This design was run with a modified .lib file in place of the original IHP SG13G2 PDK's. Gate delays, capacitances and power were changed (see the excerpt below), so these are not the results of the original IHP SG13G2. The PDK's .lef, .gds and wire RC files are unchanged.

==> config.mk <==
export PLATFORM = ihp-sg13g2
export DESIGN_NAME = uart_rx
export DESIGN_NICKNAME = d
export VERILOG_FILES = /design/src/rtl/uart_rx.sv
export SDC_FILE = /design/constraint.sdc
export NUM_CORES = 1
export LEC_CHECK = 0
export ABC_AREA = 1
export BUFFER_PORTS_ARGS = -buffer_cell sg13g2_buf_2
export CAP_MARGIN = 20
export CELL_PAD_IN_SITES_DETAIL_PLACEMENT = 1
export CELL_PAD_IN_SITES_GLOBAL_PLACEMENT = 2
export CORE_MARGIN = 18
export CORE_UTILIZATION = 42
export DETAILED_ROUTE_END_ITERATION = 8
export LIB_FILES = /design/modified/sg13g2_stdcell_typ_1p20V_25C.lib
export PLACE_DENSITY = 0.85
export SLEW_MARGIN = 0
export SYNTH_ARGS = -nofsm -noshare
export SYNTH_HDL_FRONTEND = slang
export SYNTH_SLANG_ARGS = --single-unit
==> constraint.sdc <==
create_clock -name clk -period 2.3 [get_ports clk]
set_input_delay 0.115 -clock clk [delete_from_list [all_inputs] [get_ports clk]]
set_output_delay 0.115 -clock clk [all_outputs]
set_load 0.01 [all_outputs]
==> src/rtl/uart_rx.sv <==
// -----------------------------------------------------------------------------
// uart_rx
//
// Oversampling UART receiver. It recovers 8N1 / 8E1-style frames (1 start bit,
// 8 data bits LSB first, optional XOR parity bit, 1 stop bit) from an
// asynchronous serial line. Each received byte goes to the consumer over a
// valid/ready handshake, together with parity and framing error flags.
//
// Parameters
//   OVERSAMPLE  clk cycles per bit (even, >= 4)
//
// Ports
//   clk         sampling clock, OVERSAMPLE x baud rate
//   ap_rstn     asynchronous active-low reset
//   rx          serial line, asynchronous to clk, idles high
//   parity_en   1: frame carries a parity bit (hold static during a frame)
//   rx_data     received byte
//   rx_valid    rx_data and error flags are valid
//   rx_ready    consumer accepts (transfer on rx_valid & rx_ready)
//   parity_err  parity mismatch for the held byte
//   frame_err   stop bit sampled 0 for the held byte
//   overrun     one-cycle pulse when a completed frame is dropped
//   busy        receiver FSM is not idle
//
// Build option
//   UART_RX_MAJORITY_EN  each bit decision is a 2-of-3 majority of the
//                        synchronized line at MID, MID+1, MID+2 (decided at
//                        MID+2). Undefined: single sample at MID.
// -----------------------------------------------------------------------------
module uart_rx #(
  parameter int OVERSAMPLE = 16
) (
  input  logic       clk,
  input  logic       ap_rstn,
  input  logic       rx,
  input  logic       parity_en,
  output logic [7:0] rx_data,
  output logic       rx_valid,
  input  logic       rx_ready,
  output logic       parity_err,
  output logic       frame_err,
  output logic       overrun,
  output logic       busy
);

  localparam int CNT_W = $clog2(OVERSAMPLE);
  localparam logic [CNT_W-1:0] CNT_ZERO = {CNT_W{1'b0}};
  localparam logic [CNT_W-1:0] CNT_ONE  = CNT_W'(1);
  localparam logic [CNT_W-1:0] CNT_MID  = CNT_W'(OVERSAMPLE / 2 - 1);
  localparam logic [CNT_W-1:0] CNT_LAST = CNT_W'(OVERSAMPLE - 1);

  // The start bit is decided relative to the falling edge; every later bit is
  // decided one full bit period after the previous decision (cnt wraps), so
  // the majority offset only needs to be applied here.
`ifdef UART_RX_MAJORITY_EN
  localparam logic [CNT_W-1:0] CNT_START_DEC = CNT_W'(OVERSAMPLE / 2 + 1);
`else
  localparam logic [CNT_W-1:0] CNT_START_DEC = CNT_MID;
`endif

  typedef enum logic [2:0] {
    ST_IDLE   = 3'd0,
    ST_START  = 3'd1,
    ST_DATA   = 3'd2,
    ST_PARITY = 3'd3,
    ST_STOP   = 3'd4
  } state_t;

  // Even/XOR parity of a data byte.
  function automatic logic parity8(input logic [7:0] d);
    return ^d;
  endfunction

`ifdef UART_RX_MAJORITY_EN
  // 2-of-3 majority vote.
  function automatic logic maj3(input logic a, input logic b, input logic c);
    return (a & b) | (a & c) | (b & c);
  endfunction
`endif

  // ---------------------------------------------------------------------------
  // Registers
  // ---------------------------------------------------------------------------
  logic         sync1_q,      sync1_d;
  logic         sync2_q,      sync2_d;
  logic [1:0]   sync_vld_q,   sync_vld_d;
  logic         armed_q,      armed_d;
  state_t       state_q,      state_d;
  logic [CNT_W-1:0] cnt_q,    cnt_d;
  logic [2:0]   bit_idx_q,    bit_idx_d;
  logic [7:0]   shift_q,      shift_d;
  logic         par_bit_q,    par_bit_d;
  logic [7:0]   rx_data_q,    rx_data_d;
  logic         rx_valid_q,   rx_valid_d;
  logic         parity_err_q, parity_err_d;
  logic         frame_err_q,  frame_err_d;
  logic         overrun_q,    overrun_d;
  logic         busy_q,       busy_d;
`ifdef UART_RX_MAJORITY_EN
  logic [1:0]   hist_q,       hist_d;
`endif

  // ---------------------------------------------------------------------------
  // Combinational helpers
  // ---------------------------------------------------------------------------
  logic rxs_s;       // synchronized line
  logic bit_smp_s;   // bit value used at a decision point
  logic commit_s;    // stop bit decision cycle: frame is complete

  assign rxs_s = sync2_q;

`ifdef UART_RX_MAJORITY_EN
  // hist_q[1] is rxs two cycles ago, hist_q[0] one cycle ago.
  assign bit_smp_s = maj3(hist_q[1], hist_q[0], rxs_s);
`else
  assign bit_smp_s = rxs_s;
`endif

  assign commit_s = (state_q == ST_STOP) && (cnt_q == CNT_LAST);

  // Synchronizer, line-valid tracking and start-detect arming.
  always_comb begin
    sync1_d    = rx;
    sync2_d    = sync1_q;
    // The synchronizer flops reset to 1, so rxs only reflects the real line
    // once two samples have been clocked through. Arming waits for that, so
    // a reset released while the line is low mid-frame cannot arm on the
    // reset value and then lock onto a data 0.
    sync_vld_d = {sync_vld_q[0], 1'b1};
    if (sync_vld_q[1] && rxs_s) begin
      armed_d = 1'b1;
    end else begin
      armed_d = armed_q;
    end
  end

`ifdef UART_RX_MAJORITY_EN
  // Two-deep history of the synchronized line for the majority vote.
  always_comb begin
    hist_d = {hist_q[0], rxs_s};
  end
`endif

  // Receive FSM: next state, bit counter, data shift and parity capture.
  always_comb begin
    state_d   = state_q;
    bit_idx_d = bit_idx_q;
    shift_d   = shift_q;
    par_bit_d = par_bit_q;

    // Free-running within a frame, wrapping every bit period.
    if (state_q != ST_IDLE) begin
      if (cnt_q == CNT_LAST) begin
        cnt_d = CNT_ZERO;
      end else begin
        cnt_d = cnt_q + CNT_ONE;
      end
    end else begin
      cnt_d = CNT_ZERO;
    end

    case (state_q)
      ST_IDLE: begin
        if (armed_q && !rxs_s) begin
          state_d = ST_START;
          cnt_d   = CNT_ZERO;
        end else begin
          state_d = ST_IDLE;
        end
      end

      ST_START: begin
        if (cnt_q == CNT_START_DEC) begin
          cnt_d = CNT_ZERO;
          if (!bit_smp_s) begin
            state_d   = ST_DATA;
            bit_idx_d = 3'd0;
          end else begin
            // Line went back high before mid start bit: false start.
            state_d = ST_IDLE;
          end
        end else begin
          state_d = ST_START;
        end
      end

      ST_DATA: begin
        if (cnt_q == CNT_LAST) begin
          // LSB arrives first, so shift right and insert at the top.
          shift_d = {bit_smp_s, shift_q[7:1]};
          if (bit_idx_q == 3'd7) begin
            if (parity_en) begin
              state_d = ST_PARITY;
            end else begin
              state_d = ST_STOP;
            end
          end else begin
            bit_idx_d = bit_idx_q + 3'd1;
          end
        end else begin
          state_d = ST_DATA;
        end
      end

      ST_PARITY: begin
        if (cnt_q == CNT_LAST) begin
          par_bit_d = bit_smp_s;
          state_d   = ST_STOP;
        end else begin
          state_d = ST_PARITY;
        end
      end

      ST_STOP: begin
        // Leave at mid stop bit so a back-to-back start edge is not missed.
        if (cnt_q == CNT_LAST) begin
          state_d = ST_IDLE;
          cnt_d   = CNT_ZERO;
        end else begin
          state_d = ST_STOP;
        end
      end

      default: begin
        state_d = ST_IDLE;
        cnt_d   = CNT_ZERO;
      end
    endcase
  end

  // Output holding register: commit a finished frame or flag an overrun.
  always_comb begin
    rx_data_d    = rx_data_q;
    parity_err_d = parity_err_q;
    frame_err_d  = frame_err_q;
    overrun_d    = 1'b0;

    if (rx_valid_q && rx_ready) begin
      rx_valid_d = 1'b0;
    end else begin
      rx_valid_d = rx_valid_q;
    end

    if (commit_s) begin
      // The slot is free if empty or being emptied this very cycle; a commit
      // then wins over the handshake clear and rx_valid stays high.
      if (!rx_valid_q || rx_ready) begin
        rx_data_d    = shift_q;
        parity_err_d = parity_en & (par_bit_q != parity8(shift_q));
        frame_err_d  = ~bit_smp_s;
        rx_valid_d   = 1'b1;
      end else begin
        overrun_d = 1'b1;
      end
    end else begin
      overrun_d = 1'b0;
    end

    busy_d = (state_d != ST_IDLE);
  end

  // State and datapath registers.
  always_ff @(posedge clk or negedge ap_rstn) begin
    if (!ap_rstn) begin
      sync1_q      <= 1'b1;
      sync2_q      <= 1'b1;
      sync_vld_q   <= 2'b00;
      armed_q      <= 1'b0;
      state_q      <= ST_IDLE;
      cnt_q        <= CNT_ZERO;
      bit_idx_q    <= 3'd0;
      shift_q      <= 8'h00;
      par_bit_q    <= 1'b0;
      rx_data_q    <= 8'h00;
      rx_valid_q   <= 1'b0;
      parity_err_q <= 1'b0;
      frame_err_q  <= 1'b0;
      overrun_q    <= 1'b0;
      busy_q       <= 1'b0;
    end else begin
      sync1_q      <= sync1_d;
      sync2_q      <= sync2_d;
      sync_vld_q   <= sync_vld_d;
      armed_q      <= armed_d;
      state_q      <= state_d;
      cnt_q        <= cnt_d;
      bit_idx_q    <= bit_idx_d;
      shift_q      <= shift_d;
      par_bit_q    <= par_bit_d;
      rx_data_q    <= rx_data_d;
      rx_valid_q   <= rx_valid_d;
      parity_err_q <= parity_err_d;
      frame_err_q  <= frame_err_d;
      overrun_q    <= overrun_d;
      busy_q       <= busy_d;
    end
  end

`ifdef UART_RX_MAJORITY_EN
  // Majority-vote history register.
  always_ff @(posedge clk or negedge ap_rstn) begin
    if (!ap_rstn) begin
      hist_q <= 2'b11;
    end else begin
      hist_q <= hist_d;
    end
  end
`endif

  assign rx_data    = rx_data_q;
  assign rx_valid   = rx_valid_q;
  assign parity_err = parity_err_q;
  assign frame_err  = frame_err_q;
  assign overrun    = overrun_q;
  assign busy       = busy_q;

endmodule

==> ihp-sg13g2_excerpts/config.mk <==
# Some lines of ihp-sg13g2/config.mk
# A value set with ?= is a default, which the design's own settings replace.
export DONT_USE_CELLS += \
sg13g2_lgcp_1 \
sg13g2_sighold \
sg13g2_slgcp_1 \
sg13g2_dfrbp_2
export IO_PLACER_V ?= Metal2
export IO_PLACER_H ?= Metal3
export CORE_MARGIN ?= 17.5
export PLACE_DENSITY ?= 0.65
export MIN_ROUTING_LAYER    ?= Metal2
export MAX_ROUTING_LAYER    ?= Metal5
==> ihp-sg13g2_excerpts/tech.lef <==
# Some lines of ihp-sg13g2/lef/sg13g2_tech.lef
LAYER Metal1
  TYPE ROUTING ;
  DIRECTION HORIZONTAL ;
  PITCH 0.42 ;
  WIDTH 0.16 ;
END Metal1
LAYER Metal2
  TYPE ROUTING ;
  DIRECTION VERTICAL ;
  PITCH 0.48 ;
  WIDTH 0.20 ;
END Metal2
LAYER Metal3
  TYPE ROUTING ;
  DIRECTION HORIZONTAL ;
  PITCH 0.42 ;
  WIDTH 0.20 ;
END Metal3
LAYER Metal4
  TYPE ROUTING ;
  DIRECTION VERTICAL ;
  PITCH 0.48 ;
  WIDTH 0.20 ;
END Metal4
LAYER Metal5
  TYPE ROUTING ;
  DIRECTION HORIZONTAL ;
  PITCH 0.42 ;
  WIDTH 0.20 ;
END Metal5
# Some lines of ihp-sg13g2/lef/sg13g2_stdcell.lef
SITE CoreSite
  CLASS CORE ;
  SIZE 0.48 BY 3.78 ;
END CoreSite
==> ihp-sg13g2_excerpts/setRC.tcl <==
# Some lines of ihp-sg13g2/setRC.tcl
# kohm/um and pF/um, for estimates until the routed wires are extracted.
set_layer_rc -layer Metal2 -resistance 2.53519E-03 -capacitance 1.69121E-04
set_layer_rc -layer Metal3 -resistance 1.54329E-03 -capacitance 1.82832E-04
set_layer_rc -layer Metal4 -resistance 6.31424E-04 -capacitance 1.66454E-04
set_layer_rc -layer Metal5 -resistance 6.84051E-04 -capacitance 8.57431E-05
set_wire_rc -signal -resistance 2.07259E-03 -capacitance 1.73072E-04
set_wire_rc -clock -resistance 2.48603E-03 -capacitance 1.44812E-04
==> ihp-sg13g2_excerpts/modified/cells.lib <==
/* Modified .lib (not the original IHP SG13G2 values) */
/* Excerpt of the modified library that the flow read. It holds, for a selection of cell families,
   the type with the most total area after synthesis of the first run. Some cells of the worst setup
   path after synthesis of the first run are included. Delay tables are given for some arcs of that
   path, cut to the rows and columns near its slews and loads. Further tables are examples, with
   their first few index points only. Other cells, attributes and tables are omitted. */
/* /design/modified/sg13g2_stdcell_typ_1p20V_25C.lib (modified) */
library (sg13g2_stdcell_typ_1p20V_25C) {
  delay_model : table_lookup;
  capacitive_load_unit (1,pf);
  leakage_power_unit : "1pW";
  time_unit : "1ns";
  voltage_unit : "1V";
  nom_voltage : 1.2;
  power_lut_template (POWER_7x7ds1) {
    variable_1 : input_transition_time;
    variable_2 : total_output_net_capacitance;
  }
  lu_table_template (TIMING_DELAY_7x7ds1) {
    variable_1 : input_net_transition;
    variable_2 : total_output_net_capacitance;
  }
  power_lut_template (passive_POWER_7x1ds1) {
    variable_1 : input_transition_time;
  }
  cell (sg13g2_a21oi_1) {
    area : 9.072;
    cell_leakage_power : 92.7264;
    pin (Y) {
      direction : "output";
      function : "!((A1*A2)+B1)";
      timing () {
        related_pin : "A1";
        timing_sense : negative_unate;
        timing_type : combinational;
        cell_rise (TIMING_DELAY_7x7ds1) {
          index_1 ("0.0186, 0.0966");
          index_2 ("0.001, 0.0234, 0.039");
          values ( \
            "0.0464411, 0.176916, 0.266049", \
            "0.0719213, 0.20905, 0.298603" \
          );
        }
      }
      internal_power () {
        related_pin : "B1";
        rise_power (POWER_7x7ds1) {
          index_1 ("0.0186, 0.0966");
          index_2 ("0.001, 0.0234");
          values ( \
            "0.00410089, 0.0049191", \
            "0.00399219, 0.00446402" \
          );
        }
      }
    }
    pin (A1) {
      direction : "input";
      capacitance : 0.0037674;
    }
    pin (A2) {
      direction : "input";
      capacitance : 0.00381186;
    }
    pin (B1) {
      direction : "input";
      capacitance : 0.00359786;
    }
  }
  cell (sg13g2_buf_8) {
    area : 23.5872;
    cell_leakage_power : 533.371;
    pin (X) {
      direction : "output";
      function : "A";
      timing () {
        related_pin : "A";
        timing_sense : positive_unate;
        timing_type : combinational;
        cell_rise (TIMING_DELAY_7x7ds1) {
          index_1 ("0.0186, 0.0966");
          index_2 ("0.001, 0.1872");
          values ( \
            "0.0424615, 0.0978204", \
            "0.0711957, 0.127448" \
          );
        }
      }
    }
    pin (A) {
      direction : "input";
      capacitance : 0.00753789;
    }
  }
  cell (sg13g2_dfrbpq_1) {
    area : 48.9888;
    cell_leakage_power : 464.57;
    pin (Q) {
      direction : "output";
      function : "IQ";
      timing () {
        related_pin : "CLK";
        timing_sense : non_unate;
        timing_type : rising_edge;
        cell_rise (TIMING_DELAY_7x7ds1) {
          index_1 ("0.0186, 0.0966, 0.174");
          index_2 ("0.001, 0.0234");
          values ( \
            "0.12505, 0.177245", \
            "0.155106, 0.207762", \
            "0.175642, 0.2282" \
          );
        }
      }
    }
    pin (CLK) {
      direction : "input";
      capacitance : 0.00254811;
      internal_power () {
        rise_power (passive_POWER_7x1ds1) {
          index_1 ("0.0186, 0.0966, 0.174");
          values ( \
            "0.0210994, 0.0203616, 0.020412" \
          );
        }
      }
    }
    pin (D) {
      direction : "input";
      capacitance : 0.00130605;
    }
    pin (RESET_B) {
      direction : "input";
      capacitance : 0.00467973;
    }
    ff (IQ,IQN) {
      clear : "RESET_B'";
      clocked_on : "CLK";
      next_state : "D";
    }
  }
  cell (sg13g2_inv_1) {
    area : 5.4432;
    cell_leakage_power : 41.5821;
    pin (Y) {
      direction : "output";
      function : "!(A)";
      timing () {
        related_pin : "A";
        timing_sense : negative_unate;
        timing_type : combinational;
        cell_fall (TIMING_DELAY_7x7ds1) {
          index_1 ("0.0186, 0.0966");
          index_2 ("0.001, 0.0234");
          values ( \
            "0.0254513, 0.0923497", \
            "0.0507958, 0.150848" \
          );
        }
      }
    }
    pin (A) {
      direction : "input";
      capacitance : 0.00326889;
    }
  }
  cell (sg13g2_nand2_1) {
    area : 7.2576;
    cell_leakage_power : 52.8096;
    pin (Y) {
      direction : "output";
      function : "!(A*B)";
    }
    pin (A) {
      direction : "input";
      capacitance : 0.00308795;
    }
    pin (B) {
      direction : "input";
      capacitance : 0.00318659;
    }
  }
  cell (sg13g2_nand2_2) {
    area : 10.8864;
    pin (Y) {
      direction : "output";
      function : "!(A*B)";
      timing () {
        related_pin : "B";
        timing_sense : negative_unate;
        timing_type : combinational;
        cell_fall (TIMING_DELAY_7x7ds1) {
          index_1 ("0.0966, 0.174, 0.3294");
          index_2 ("0.001, 0.0468");
          values ( \
            "0.0596497, 0.176959", \
            "0.0735554, 0.209771", \
            "0.0909352, 0.263641" \
          );
        }
      }
    }
    pin (A) {
      direction : "input";
      capacitance : 0.00598303;
    }
    pin (B) {
      direction : "input";
      capacitance : 0.00611305;
    }
  }
  cell (sg13g2_nor2_1) {
    area : 7.2576;
    cell_leakage_power : 44.7787;
    pin (Y) {
      direction : "output";
      function : "!(A+B)";
      internal_power () {
        related_pin : "B";
        rise_power (POWER_7x7ds1) {
          index_1 ("0.0186, 0.0966");
          index_2 ("0.001, 0.0234");
          values ( \
            "0.00246908, 0.0029309", \
            "0.00237688, 0.00265092" \
          );
        }
      }
    }
    pin (A) {
      direction : "input";
      capacitance : 0.00340556;
    }
    pin (B) {
      direction : "input";
      capacitance : 0.00326935;
    }
  }
  cell (sg13g2_nor3_2) {
    area : 16.3296;
    pin (Y) {
      direction : "output";
      function : "!(A+B+C)";
      timing () {
        related_pin : "C";
        timing_sense : negative_unate;
        timing_type : combinational;
        cell_rise (TIMING_DELAY_7x7ds1) {
          index_1 ("0.0186, 0.0966");
          index_2 ("0.001, 0.0468");
          values ( \
            "0.0384273, 0.210427", \
            "0.0577077, 0.234756" \
          );
        }
      }
    }
    pin (A) {
      direction : "input";
      capacitance : 0.00645085;
    }
    pin (B) {
      direction : "input";
      capacitance : 0.00644202;
    }
    pin (C) {
      direction : "input";
      capacitance : 0.00624047;
    }
  }
  cell (sg13g2_o21ai_1) {
    area : 9.072;
    cell_leakage_power : 78.5168;
    pin (Y) {
      direction : "output";
      function : "!((A1+A2)*B1)";
      timing () {
        related_pin : "A1";
        timing_sense : negative_unate;
        timing_type : combinational;
        cell_rise (TIMING_DELAY_7x7ds1) {
          index_1 ("0.0186, 0.0966");
          index_2 ("0.001, 0.0234");
          values ( \
            "0.05481, 0.183374", \
            "0.0781856, 0.209946" \
          );
        }
      }
    }
    pin (A1) {
      direction : "input";
      capacitance : 0.00401214;
    }
    pin (A2) {
      direction : "input";
      capacitance : 0.00397531;
    }
    pin (B1) {
      direction : "input";
      capacitance : 0.00381946;
    }
  }
  cell (sg13g2_tiehi) {
    area : 7.2576;
    cell_leakage_power : 54.0015;
    pin (L_HI) {
      direction : "output";
      function : "1";
    }
  }
  cell (sg13g2_xnor2_1) {
    area : 14.5152;
    cell_leakage_power : 220.087;
    pin (Y) {
      direction : "output";
      function : "!(A^B)";
      timing () {
        related_pin : "A";
        timing_sense : non_unate;
        timing_type : combinational;
        cell_rise (TIMING_DELAY_7x7ds1) {
          index_1 ("0.0186, 0.0966, 0.174");
          index_2 ("0.001, 0.0234, 0.039");
          values ( \
            "0.0435169, 0.149132, 0.221078", \
            "0.0655502, 0.174866, 0.247103", \
            "0.0792378, 0.197094, 0.269954" \
          );
        }
      }
    }
    pin (A) {
      direction : "input";
      capacitance : 0.00567801;
    }
    pin (B) {
      direction : "input";
      capacitance : 0.00513919;
    }
  }
}
The following results are with the modified .lib, not the original.
# The excerpt's cells in the synthesized netlist of the first run
[synth_cells_by_type] cell="dfrbpq_1" n=37 total_area_um2=1812.6
[synth_cells_by_type] cell="nor2_1" n=24 total_area_um2=174.2
[synth_cells_by_type] cell="a21oi_1" n=16 total_area_um2=145.2
[synth_cells_by_type] cell="nand2_1" n=20 total_area_um2=145.2
[synth_cells_by_type] cell="inv_1" n=22 total_area_um2=119.8
[synth_cells_by_type] cell="xnor2_1" n=7 total_area_um2=101.6
[synth_cells_by_type] cell="o21ai_1" n=10 total_area_um2=90.7
[synth_cells_by_type] cell="nand2_2" n=7 total_area_um2=76.2
[synth_cells_by_type] cell="buf_8" n=3 total_area_um2=70.8
[synth_cells_by_type] cell="nor3_2" n=4 total_area_um2=65.3
[synth_cells_by_type] cell="tiehi" n=1 total_area_um2=7.3
[synth_cells_by_type] cell="other types (10)" n=20 total_area_um2=203.2
[synth_cells_by_type] cell="all cells" n=171 total_area_um2=3011.9

# Cell delays on the worst setup path before layout of the first run
# Ideal clock, no wire load.
[synth_path_start] path_kind="register to register" launch_clock_arrival_ns=0.0000
[synth_arcs] cell="dfrbpq_1" pins="CLK to Q" edge_in_out="rise to rise" input_transition_ns=0.0000 fanout=4 load_cap_pF=0.0195 arc_delay_ns=0.1609
[synth_arcs] cell="inv_1" pins="A to Y" edge_in_out="rise to fall" input_transition_ns=0.0706 fanout=3 load_cap_pF=0.0128 arc_delay_ns=0.0894
[synth_arcs] cell="nor3_2" pins="C to Y" edge_in_out="fall to rise" input_transition_ns=0.0692 fanout=3 load_cap_pF=0.0139 arc_delay_ns=0.1004
[synth_arcs] cell="nand2_2" pins="B to Y" edge_in_out="rise to fall" input_transition_ns=0.1063 fanout=3 load_cap_pF=0.0123 arc_delay_ns=0.0910
[synth_arcs] cell="nor2_2" pins="B to Y" edge_in_out="fall to rise" input_transition_ns=0.0592 fanout=2 load_cap_pF=0.0153 arc_delay_ns=0.0746
[synth_arcs] cell="buf_8" pins="A to X" edge_in_out="rise to rise" input_transition_ns=0.0711 fanout=10 load_cap_pF=0.0362 arc_delay_ns=0.0724
[synth_arcs] cell="nand2_2" pins="A to Y" edge_in_out="rise to fall" input_transition_ns=0.0255 fanout=1 load_cap_pF=0.0039 arc_delay_ns=0.0376
[synth_arcs] cell="o21ai_1" pins="A1 to Y" edge_in_out="fall to rise" input_transition_ns=0.0269 fanout=1 load_cap_pF=0.0013 arc_delay_ns=0.0590
[synth_path_end] t_arrival_ns=0.6853 required_ns=2.2014 path_slack_ns=1.5160

The following results are with the modified .lib, not the original.
==> summary.md, run 1 <==
| Metric | Value |
|---|---|
| Worst setup EP type | `flip-flop` |
| Synth area leader | `dfrbpq_1` |
| HP Start | `rx` |
| Synth top cells by count | `dfrbpq_1 (37), nor2_1 (24), inv_1 (22)` |
| Drt pass-1 iters | `4` |
| Synth area leaders | `dfrbpq_1 (60%), nor2_1 (5.8%), a21oi_1 (4.8%)` |
| Slew @ Worst Pin | `0.180 ns` |
| Final Cycle Share | `0.515` |
| Ant diodes | `0` |
| Metal4 Wirelength | `0 um` |
| Detailed Route Iter0 Violations | `52` |
| CTS resizes | `0` |
| Core area | `6990 um2` |
| Post-synthesis xor/xnor area fraction | `0.0386` |
| Simple-Gate Fraction of Synth Area | `0.203` |
| Die span in y | `between 100 and 150 um` |
| Finish-stage setup viols | `0` |
| Cell variety after synth | `21` |
| Metal2 Routed Length | `2750 um` |
| DR DRC count | `0` |
| Max Freq | `845 MHz` |
| Mux contribution to synthesized area | `0` |
| Critical Path Start Type | `flip-flop` |
| Final #Nets | `210` |
| Mapped Area | `between 3000 and 4000 um2` |
| Area share of the largest cell type after synthesis | `0.602` |
| Complex-gate fraction of the synthesized area | `0.0861` |
| First-pass GRT wire length | `7710 um` |
| Metal3 routed WL | `between 1500 and 2000 um` |
| Starting Density | `0.431` |
| GPL Wtd Cong | `0.482` |
| Row cnt | `22` |
| Io pins | `18` |
| Critical path class | `flip-flop to flip-flop` |
| Area growth syn-to-layout | `10.2%` |
| R2r setup slk | `around 1.1 ns` |
| Post-DP HPWL | `3680 um` |
| Hold Path Stages | `2` |
| RSZ-0062 raised after global routing | `no` |
| Syn avg cell area | `17.6 um2` |
| Htree depth | `3` |
| Top-count cell post-synth | `dfrbpq_1` |
| Main combinational cell family by area after synthesis | `simple AND/OR/NAND/NOR gates` |
| Number of setup buffers added after CTS | `0` |
| Clock buffer count from CTS | `9` |
| Hold WC Path Type | `input pin to flip-flop` |
| Worst reg2reg startpoint | `cnt_q[0]` |
| Worst skew pair latency | `0.16 ns` |
| Maximum VDD drop | `roughly 0.0052 V` |
| R2R Path End | `rx_data[6]` |
| Hold-fix buffers, CTS | `0` |
| Vias in the first global route | `1281` |
| Top FF cell, synth | `dfrbpq_1` |
| Leak | `201 nW` |
| Max Cap Viol | `0` |
| CP Data Required Time | `2.35 ns` |
| Register area share after synthesis | `0.602` |
| Max-fanout violation count | `0` |
| Proportion of layout cells with a drive suffix above 1 | `0.228` |
| Largest net degree at the start of global routing | `9` |
| Clk_skew | `0.00312 ns` |
| Outcome | `finished clean` |
| Final core utilization | `0.475` |
| CP Data Arrival Time | `about 1.2 ns` |
| Design area | `3320 um2` |
| Port-buffer cells | `17` |
| Die width | `121 um` |
| Final Hold Viols | `0` |
| Final Non-Filler Cells | `206` |
| Clk sinks | `37` |
| Final TNS setup | `0 ns` |
| N_taps | `0` |
| FF+latch count, synth | `37` |
| Slew HR | `0.928` |
| Grt ovf | `0` |
| Initial antenna violation count | `0` |
| CTS tree | `built` |
| Hold endpoint | `sync1_q` |
| Final wirelength | `4640 um` |
| Routed vias | `roughly 1100` |
| Clk slew on worst S/H paths | `~0.03 ns` |
| Pins Over Slew Limit | `0` |
| Longest Clk Path Bufs | `2` |
| Cell count after synthesis | `~170` |
| Area post-placement | `about 3200 um2` |
| PwrDens | `704 nW/um2` |
| WL/cell | `22.5 um` |
| Fillers | `486` |
| Detail Route Antenna Nets | `0` |
| Post-synth net total | `about 180` |
| GRT Overall Usage | `0.0495` |
| DP Cell Count | `194` |
| Worst reg-to-reg path cell count | `8` |
| Clock root buffer | `buf_4` |
| Critical path peak fanout | `8` |
| Min Tclk post-route | `1.18 ns` |
| Die footprint | `14600 um2` |
| YS warnings | `1` |
| Vias/cell | `~5.6` |
[where the power goes]
group	total, mW	internal [mW]	switching, mW
clock network	0.373	0.241	0.132
logic	0.144	0.0666	0.0775
registers	1.82	1.79	0.0328
[worst max-delay path, cell delays in order, from the launching register on]
cell	delay, ns
dfrbpq_1	0.18
nand3_1	0.16
nor2_2	0.11
nand2_2	0.09
nor2_2	0.14
buf_1	0.14
buf_1	0.15
nor2_1	0.06
a21oi_1	0.06
[layout by cell type (no fill, tap or decap), types with 4 or more instances in the layout]
| cell type | count |
|---|---|
| dfrbpq_1 | 37 |
| nor2_1 | 24 |
| inv_1 | 22 |
| nand2_1 | 20 |
| buf_2 | 20 |
| a21oi_1 | 16 |
| o21ai_1 | 10 |
| buf_4 | 9 |
| buf_1 | 9 |
| nand2_2 | 7 |
| xnor2_1 | 7 |
| nor3_2 | 4 |
| nand3_1 | 4 |
[cells by family after synthesis]
logic type	Yosys count
XOR/XNOR	8
flip-flops	37
other	1
AO/OA/AOI/OAI	28
AND/OR/NAND/NOR	70
buffers and inverters	27
[layer usage]
metal | up-vias | part of all wire | track usage
Metal1 | 632 | - | -
Metal2 | 513 | 0.59 | 0.136
Metal3 | 0 | 0.41 | 0.0701
Metal4 | 0 | 0 | 0
Metal5 | - | 0 | 0
[final cells by class]
| type | instances | area, um2 | area share |
|---|---|---|---|
| clock buffer | 12 | 158 | 0.0476 |
| sequential | 37 | 1810 | 0.546 |
| tie | 1 | 7.26 | 0.00219 |
| multi-input combinational | 106 | 987 | 0.297 |
| inverter | 24 | 134 | 0.0405 |
| timing repair buffer | 26 | 220 | 0.0662 |
[worst max-delay path by stage]
stage / from / end
final: cnt_q[0] / rx_data[6]
after global routing: cnt_q[0] / rx_data[6]
after CTS: cnt_q[0] / rx_data[6]
after detailed placement: cnt_q[0] / rx_data[6]
after global placement: state_q[2] / rx_data[2]
after floorplan: state_q[2] / parity_err
[through the flow]
| step | power, mW | setup WS, ns | hold WS [ns] |
|---|---|---|---|
| floorplan | 1.92 | 1.52 | 0.146 |
| global placement | 1.97 | 1.24 | 0.146 |
| detailed placement | 1.98 | 1.11 | 0.149 |
| CTS | 2.35 | 1.10 | 0.0493 |
| global route | 2.40 | 0.969 | 0.0457 |
| finish | 2.34 | 1.12 | 0.0544 |
[flip-flops by register name, summed over array words and instances (netlist names)]
| register | flops |
|---|---|
| bit_idx_q | 3 |
| frame_err | 1 |
| shift_q | 8 |
| sync1_q | 1 |
| par_bit_q | 1 |
| sync_vld_q | 2 |
| armed_q | 1 |
| busy | 1 |
| parity_err | 1 |
| rx_valid | 1 |
| bit_smp_s | 1 |
| state_q | 3 |
| rx_data | 8 |
| cnt_q | 4 |
| overrun | 1 |
Note: power is estimated with default switching activity, not from simulation.
==> run 2: changes to the inputs <==
Settings changed: CORE_UTILIZATION 42 to 39, PLACE_DENSITY 0.85 to 0.8.
Clock period 2.3 ns to 1.1 ns, I/O delays scaled along.
The following results are with the modified .lib, not the original.
==> summary.md, run 2 (synthesis results as in run 1) <==
| Metric | Value |
|---|---|
| GRT Overall Usage | `0.0506 (+0.00110)` |
| Slowest CP cell | `dfrbpq_1` |
| Area growth syn-to-layout | `11.1%` |
| Slew @ Worst Pin | `0.170 ns (-0.0100 ns)` |
| Post-DP HPWL | `3980 um (+7.9%)` |
| DP Cell Count | `195 (+0.52%)` |
| Clock buffer count from CTS | `9 (unchanged)` |
| Metal4 Wirelength | `109 um (+109 um)` |
| Outcome | `finished clean` |
| Worst reg-to-reg path cell count | `7 (-1)` |
| Clk sinks | `37 (unchanged)` |
| Number of setup buffers added after CTS | `0 (unchanged)` |
| Grt ovf | `0 (unchanged)` |
| Pins Over Slew Limit | `0 (unchanged)` |
| Hold WC Path Type | `input pin to async pin` |
| Final Hold Viols | `0 (unchanged)` |
| Critical path peak fanout | `8 (unchanged)` |
| Fillers | `541 (+11%)` |
| Htree depth | `3 (unchanged)` |
| Drt pass-1 iters | `4 (unchanged)` |
| Most frequent cells in the layout | `dfrbpq_1 (37), nor2_1 (24), inv_1 (22), buf_2 (22), nand2_1 (20)` |
| PwrDens | `1470 nW/um2 (+110%)` |
| Final #Nets | `212 (+0.95%)` |
| Max Freq | `1010 MHz (+19%)` |
| Final wirelength | `5060 um (+9.0%)` |
| Finish-stage setup viols | `0 (unchanged)` |
| Routed vias | `1213 (+5.9%)` |
| Reg power frac | `0.772 (-0.007)` |
| Core area | `7600 um2 (+8.7%)` |
| Detail Route Antenna Nets | `0 (unchanged)` |
| Starting Density | `0.397 (-0.0346)` |
| Critical Path Start Type | `flip-flop` |
| Metal2 Routed Length | `2660 um (-3.4%)` |
| CTS tree | `built` |
| P_sw | `547 uW (+130%)` |
| Row cnt | `23 (+4.5%)` |
| Die width | `124 um (+2.7%)` |
| Initial antenna violation count | `0 (unchanged)` |
| Clk slew on worst S/H paths | `0.03 ns (about the same)` |
| Slowest stage delay, CP | `0.19 ns (about the same)` |
| Power Internal | `4.38 mW (+110%)` |
| Combinational share of power | `0.064 (+0.002)` |
| Commonest non-fill, non-tap cell in the layout | `dfrbpq_1` |
| Vias/cell | `5.83 (+4.9%)` |
| N_taps | `0 (unchanged)` |
| First-pass GRT wire length | `8320 um (+7.9%)` |
| Max Cap Viol | `0 (unchanged)` |
| Final Non-Filler Cells | `208 (+0.97%)` |
| Port-buffer cells | `17 (unchanged)` |
| Io pins | `18 (unchanged)` |
| Slew HR | `0.932 (+0.00400)` |
| Proportion of layout cells with a drive suffix above 1 | `0.236 (+0.00742)` |
| Cell mode on critical path | `nand2_2` |
| CP Data Arrival Time | `1.05 ns (-0.19 ns)` |
| Switching Share | `0.111 (+0.00714)` |
| DR DRC count | `0 (unchanged)` |
| Metal3 routed WL | `2290 um (+21%)` |
| Kind of cell adding the most delay to the critical path | `simple AND/OR/NAND/NOR gates` |
| Worst Path Buf+Inv | `2 (unchanged)` |
| Clock root buffer | `buf_4` |
| Worst setup EP type | `flip-flop` |
| Crit-path cells | `inv_1, nor3_2, nand2_2, nor2_2, buf_2, nand2_2, o21ai_1` |
| Min Tclk post-route | `0.993 ns (-0.191 ns)` |
| Die footprint | `15300 um2 (+5.4%)` |
| Ant diodes | `0 (unchanged)` |
| Largest net degree at the start of global routing | `9 (unchanged)` |
| RSZ-0062 raised after global routing | `no` |
| Maximum VDD drop | `0.00709 V (+36%)` |
| Die span in y | `124 um (+2.7%)` |
| Final Cycle Share | `0.903 (+0.388)` |
| WP depth | `7 (-1)` |
| Final TNS setup | `0 ns (unchanged)` |
| Critical path class | `flip-flop to flip-flop` |
| Worst skew pair latency | `0.16 ns (about the same)` |
| CP Data Required Time | `1.16 ns (-1.19 ns)` |
| Max-fanout violation count | `0 (unchanged)` |
| Clk_skew | `0.00370 ns (+0.000576 ns)` |
| Detailed Route Iter0 Violations | `52 (unchanged)` |
| GPL Wtd Cong | `0.472 (-2.1%)` |
| WL/cell | `24.3 um (+7.9%)` |
| Leak | `236 nW (+17%)` |
| Vias in the first global route | `1359 (+6.1%)` |
| Power share of the clock group | `0.164 (+0.004)` |
| Longest Clk Path Bufs | `2 (unchanged)` |
[run 2: cell types whose count changed in the layout (fill, tap and decap cells not counted), sizes merged]
cell | previous run | this run
buf | 38 | 39
dlygate4sd3 | 0 | 1
[run 2: path summary, 6_finish.rpt]
path,start,end,slack [ns]
setup / recovery,state_q[2],parity_err,0.11
hold / removal,ap_rstn,shift_q[7],0.04
setup reg to reg,state_q[2],parity_err,0.11
hold reg to reg,sync1_q,bit_smp_s,0.16
max in group asynchronous,ap_rstn,frame_err,0.72
min in group clk,parity_en,parity_err,0.06
[run 2: area by class of cell]
| type | instances | area (um2) | area share |
|---|---|---|---|
| flip-flops and latches | 37 | 1810 | 0.542 |
| multi-input cells | 106 | 987 | 0.295 |
| repair buffers | 28 | 247 | 0.0738 |
| clock buffers | 12 | 158 | 0.0472 |
| inverters | 24 | 134 | 0.0401 |
| tie cells | 1 | 7.26 | 0.00217 |
[run 2: worst register-to-register path: cells and delay by family, from the launching register on]
| kind | cells | stage delay, ns |
|---|---|---|
| flip-flops | 1 | 0.19 |
| AO/OA/AOI/OAI | 1 | 0.07 |
| AND/OR/NAND/NOR | 4 | 0.39 |
| buffers and inverters | 2 | 0.24 |
[run 2: metrics by stage]
stage          setup WS [ns]  total power, mW  instance area [um2]  hold WS [ns]  utilization
4_1_cts               0.0879             4.94                 3340        0.0313        0.440
5_1_grt              0.00623             5.05                 3350        0.0219        0.441
2_1_floorplan          0.316             4.02                 3010         0.104            -
6_report               0.107             4.93                 3350        0.0357        0.441
3_3_place_gp           0.178             4.13                 3170         0.147        0.417
3_5_place_dp          0.0936             4.15                 3170         0.150        0.417
[run 2: power by group through the flow]
stage	clock, mW	combinational, mW	sequential [mW]
floorplan	0	0.197	3.83
global placement	0	0.300	3.83
detailed placement	0	0.316	3.83
CTS	0.818	0.320	3.81
global route	0.880	0.354	3.81
finish	0.807	0.315	3.80
[run 2: per-layer routing]
metal   up-vias  GRT usage  share of wire
Metal5        -          0              0
Metal4        0    0.00184          0.022
Metal3        8     0.0785           0.45
Metal2      563      0.129           0.53
Metal1      642          -              -
[run 2: repair_timing]
action	CTS	global route
hold buffers	1	0
setup endpoints to repair	0	3
gates resized for setup	0	1
hold endpoints to repair	1	0
==> run 3: changes to the inputs <==
Settings changed: CORE_UTILIZATION 39 to 42, MAX_ROUTING_LAYER set to Metal4, PLACE_DENSITY 0.8 to 0.85, SKIP_CTS_REPAIR_TIMING set to 1.
Clock period 1.1 ns to 1.2 ns, I/O delays scaled along.
The following results are with the modified .lib, not the original.
==> summary.md, run 3 (synthesis results as in run 1) <==
| Metric | Value |
|---|---|
| Routed vias | `1150 (-5.2%)` |
| Longest Clk Path Bufs | `2 (unchanged)` |
| RSZ-0062 raised after global routing | `no` |
| Worst skew pair latency | `0.16 ns (about the same)` |
| Area growth syn-to-layout | `10.7%` |
| Ant diodes | `0 (unchanged)` |
| GPL Wtd Cong | `0.592 (+25%)` |
| Clk_skew | `0.00310 ns (-0.000596 ns)` |
| PwrDens | `1350 nW/um2 (-8.4%)` |
| Die span in y | `121 um (-2.6%)` |
| First-pass GRT wire length | `7960 um (-4.4%)` |
| Initial antenna violation count | `0 (unchanged)` |
| Final Hold Viols | `0 (unchanged)` |
| Drt pass-1 iters | `3 (-1)` |
| Max Cap Viol | `0 (unchanged)` |
| Worst setup EP type | `flip-flop` |
| DP Cell Count | `194 (-0.51%)` |
| Post-DP HPWL | `3750 um (-5.7%)` |
| Power Internal | `4.01 mW (-8.3%)` |
| Most frequent cells in the layout | `dfrbpq_1 (37), nor2_1 (24), inv_1 (22)` |
| Outcome | `finished clean` |
| Critical path class | `flip-flop to flip-flop` |
| Pins Over Slew Limit | `0 (unchanged)` |
| Io pins | `18 (unchanged)` |
| Worst reg2reg startpoint | `state_q[2]` |
| Fillers | `477 (-12%)` |
| Clock buffer count from CTS | `9 (unchanged)` |
| Setup ws final | `0.140 ns (+0.0328 ns)` |
| Area post-placement | `3160 um2 (-0.29%)` |
| Largest net degree at the start of global routing | `9 (unchanged)` |
| N_taps | `0 (unchanged)` |
| Row cnt | `22 (-4.3%)` |
| Max-fanout violation count | `0 (unchanged)` |
| DR DRC count | `0 (unchanged)` |
| Final Cycle Share | `0.883 (-0.0192)` |
| R2R Path End | `rx_data[0]` |
| Detail Route Antenna Nets | `0 (unchanged)` |
| Port-buffer cells | `17 (unchanged)` |
| Detailed Route Iter0 Violations | `50 (-3.8%)` |
| Hold WC Path Type | `input pin to async pin` |
| Critical Path Start Type | `flip-flop` |
| P_sw | `482 uW (-12%)` |
| CTS tree | `built` |
| Vias in the first global route | `1239 (-8.8%)` |
| Clk sinks | `37 (unchanged)` |
| Final core utilization | `0.477 (+0.0369)` |
| Final Non-Filler Cells | `207 (-0.48%)` |
| Reg power frac | `0.776 (+0.004)` |
| Htree depth | `3 (unchanged)` |
| Power share of the clock group | `0.161 (-0.003)` |
| Maximum VDD drop | `0.00536 V (-24%)` |
| Design area | `3330 um2 (-0.33%)` |
| Final TNS setup | `0 ns (unchanged)` |
| Max Freq | `943 MHz (-6.3%)` |
| FF+latch area | `1810 um2 (unchanged)` |
| CP Data Required Time | `1.25 ns (+0.09 ns)` |
| Tot Pwr | `4.50 mW (-8.7%)` |
| Die footprint | `14600 um2 (-5.1%)` |
| Die width | `121 um (-2.6%)` |
| Final #Nets | `211 (-0.47%)` |
| Clk slew on worst S/H paths | `0.03 ns (about the same)` |
| Leak | `203 nW (-14%)` |
| Vias/cell | `5.56 (-4.7%)` |
| Commonest non-fill, non-tap cell in the layout | `dfrbpq_1` |
| Min Tclk post-route | `1.06 ns (+0.0672 ns)` |
| Proportion of layout cells with a drive suffix above 1 | `0.227 (-0.00852)` |
| Area of the multi-input gates | `987 um2 (unchanged)` |
| Final wirelength | `4840 um (-4.3%)` |
| Combinational share of power | `0.063 (about the same)` |
| Core area | `6990 um2 (-8.0%)` |
| R2r setup slk | `0.14 ns (+0.03 ns)` |
| CP Data Arrival Time | `1.11 ns (+0.06 ns)` |
| Grt ovf | `0 (unchanged)` |
| Slew HR | `0.934 (+0.00145)` |
| Hold slack | `0.0638 ns (+0.0281 ns)` |
| Worst reg-to-reg path cell count | `7 (unchanged)` |
| WL/cell | `23.4 um (-3.8%)` |
| Starting Density | `0.431 (+0.0346)` |
| Switching Share | `0.107 (-0.00383)` |
| Dpl ws | `0.154 ns (+0.0604 ns)` |
| Critical path peak fanout | `8 (unchanged)` |
| Finish-stage setup viols | `0 (unchanged)` |
| Clock root buffer | `buf_4` |
| Slew @ Worst Pin | `0.166 ns (-0.00365 ns)` |
| GRT Overall Usage | `0.0718 (+0.0211)` |
-- run 3: cell count changes in the layout (fill, tap and decap cells not counted) --
cell / change
buf_1: +1
buf_2: -2
-- run 3: worst max-delay path by stage --
stage / depth (start not counted) / startpoint / slack, ns / end
final: 7 / state_q[2] / 0.14 / rx_data[0]
after global routing: 7 / state_q[2] / 0.03 / rx_data[0]
after CTS: 7 / state_q[2] / 0.14 / rx_data[0]
after detailed placement: 7 / state_q[2] / 0.15 / rx_data[0]
after global placement: 7 / state_q[2] / 0.23 / rx_data[7]
after floorplan: 7 / state_q[2] / 0.42 / parity_err
-- run 3: area by class of cell --
type                    instances  area share
clock buffers                  12      0.0473
inverters                      24      0.0403
multi-input cells             106       0.296
flip-flops and latches         37       0.544
tie cells                       1     0.00218
repair buffers                 27      0.0707
-- run 3: critical path, stage by stage (launching register included) --
cell	delay, ns
dfrbpq_1	0.19
inv_1	0.12
nor3_2	0.13
nand2_2	0.11
nor2_2	0.12
buf_1	0.15
nor2_1	0.06
a21oi_1	0.08
-- run 3: power by group through the flow --
stage               clock network [mW]  registers, mW  logic (mW)
floorplan                            0           3.51       0.180
global placement                     0           3.50       0.271
detailed placement                   0           3.51       0.279
CTS                              0.742           3.49       0.286
global route                     0.794           3.50       0.315
finish                           0.725           3.49       0.284
-- run 3: routing by layer --
metal,vias to the layer above,track usage,wire length [um]
Metal1,638,-,-
Metal2,510,0.144,2930
Metal3,2,0.0714,1910
Metal4,0,0,2
Metal5,-,-,0
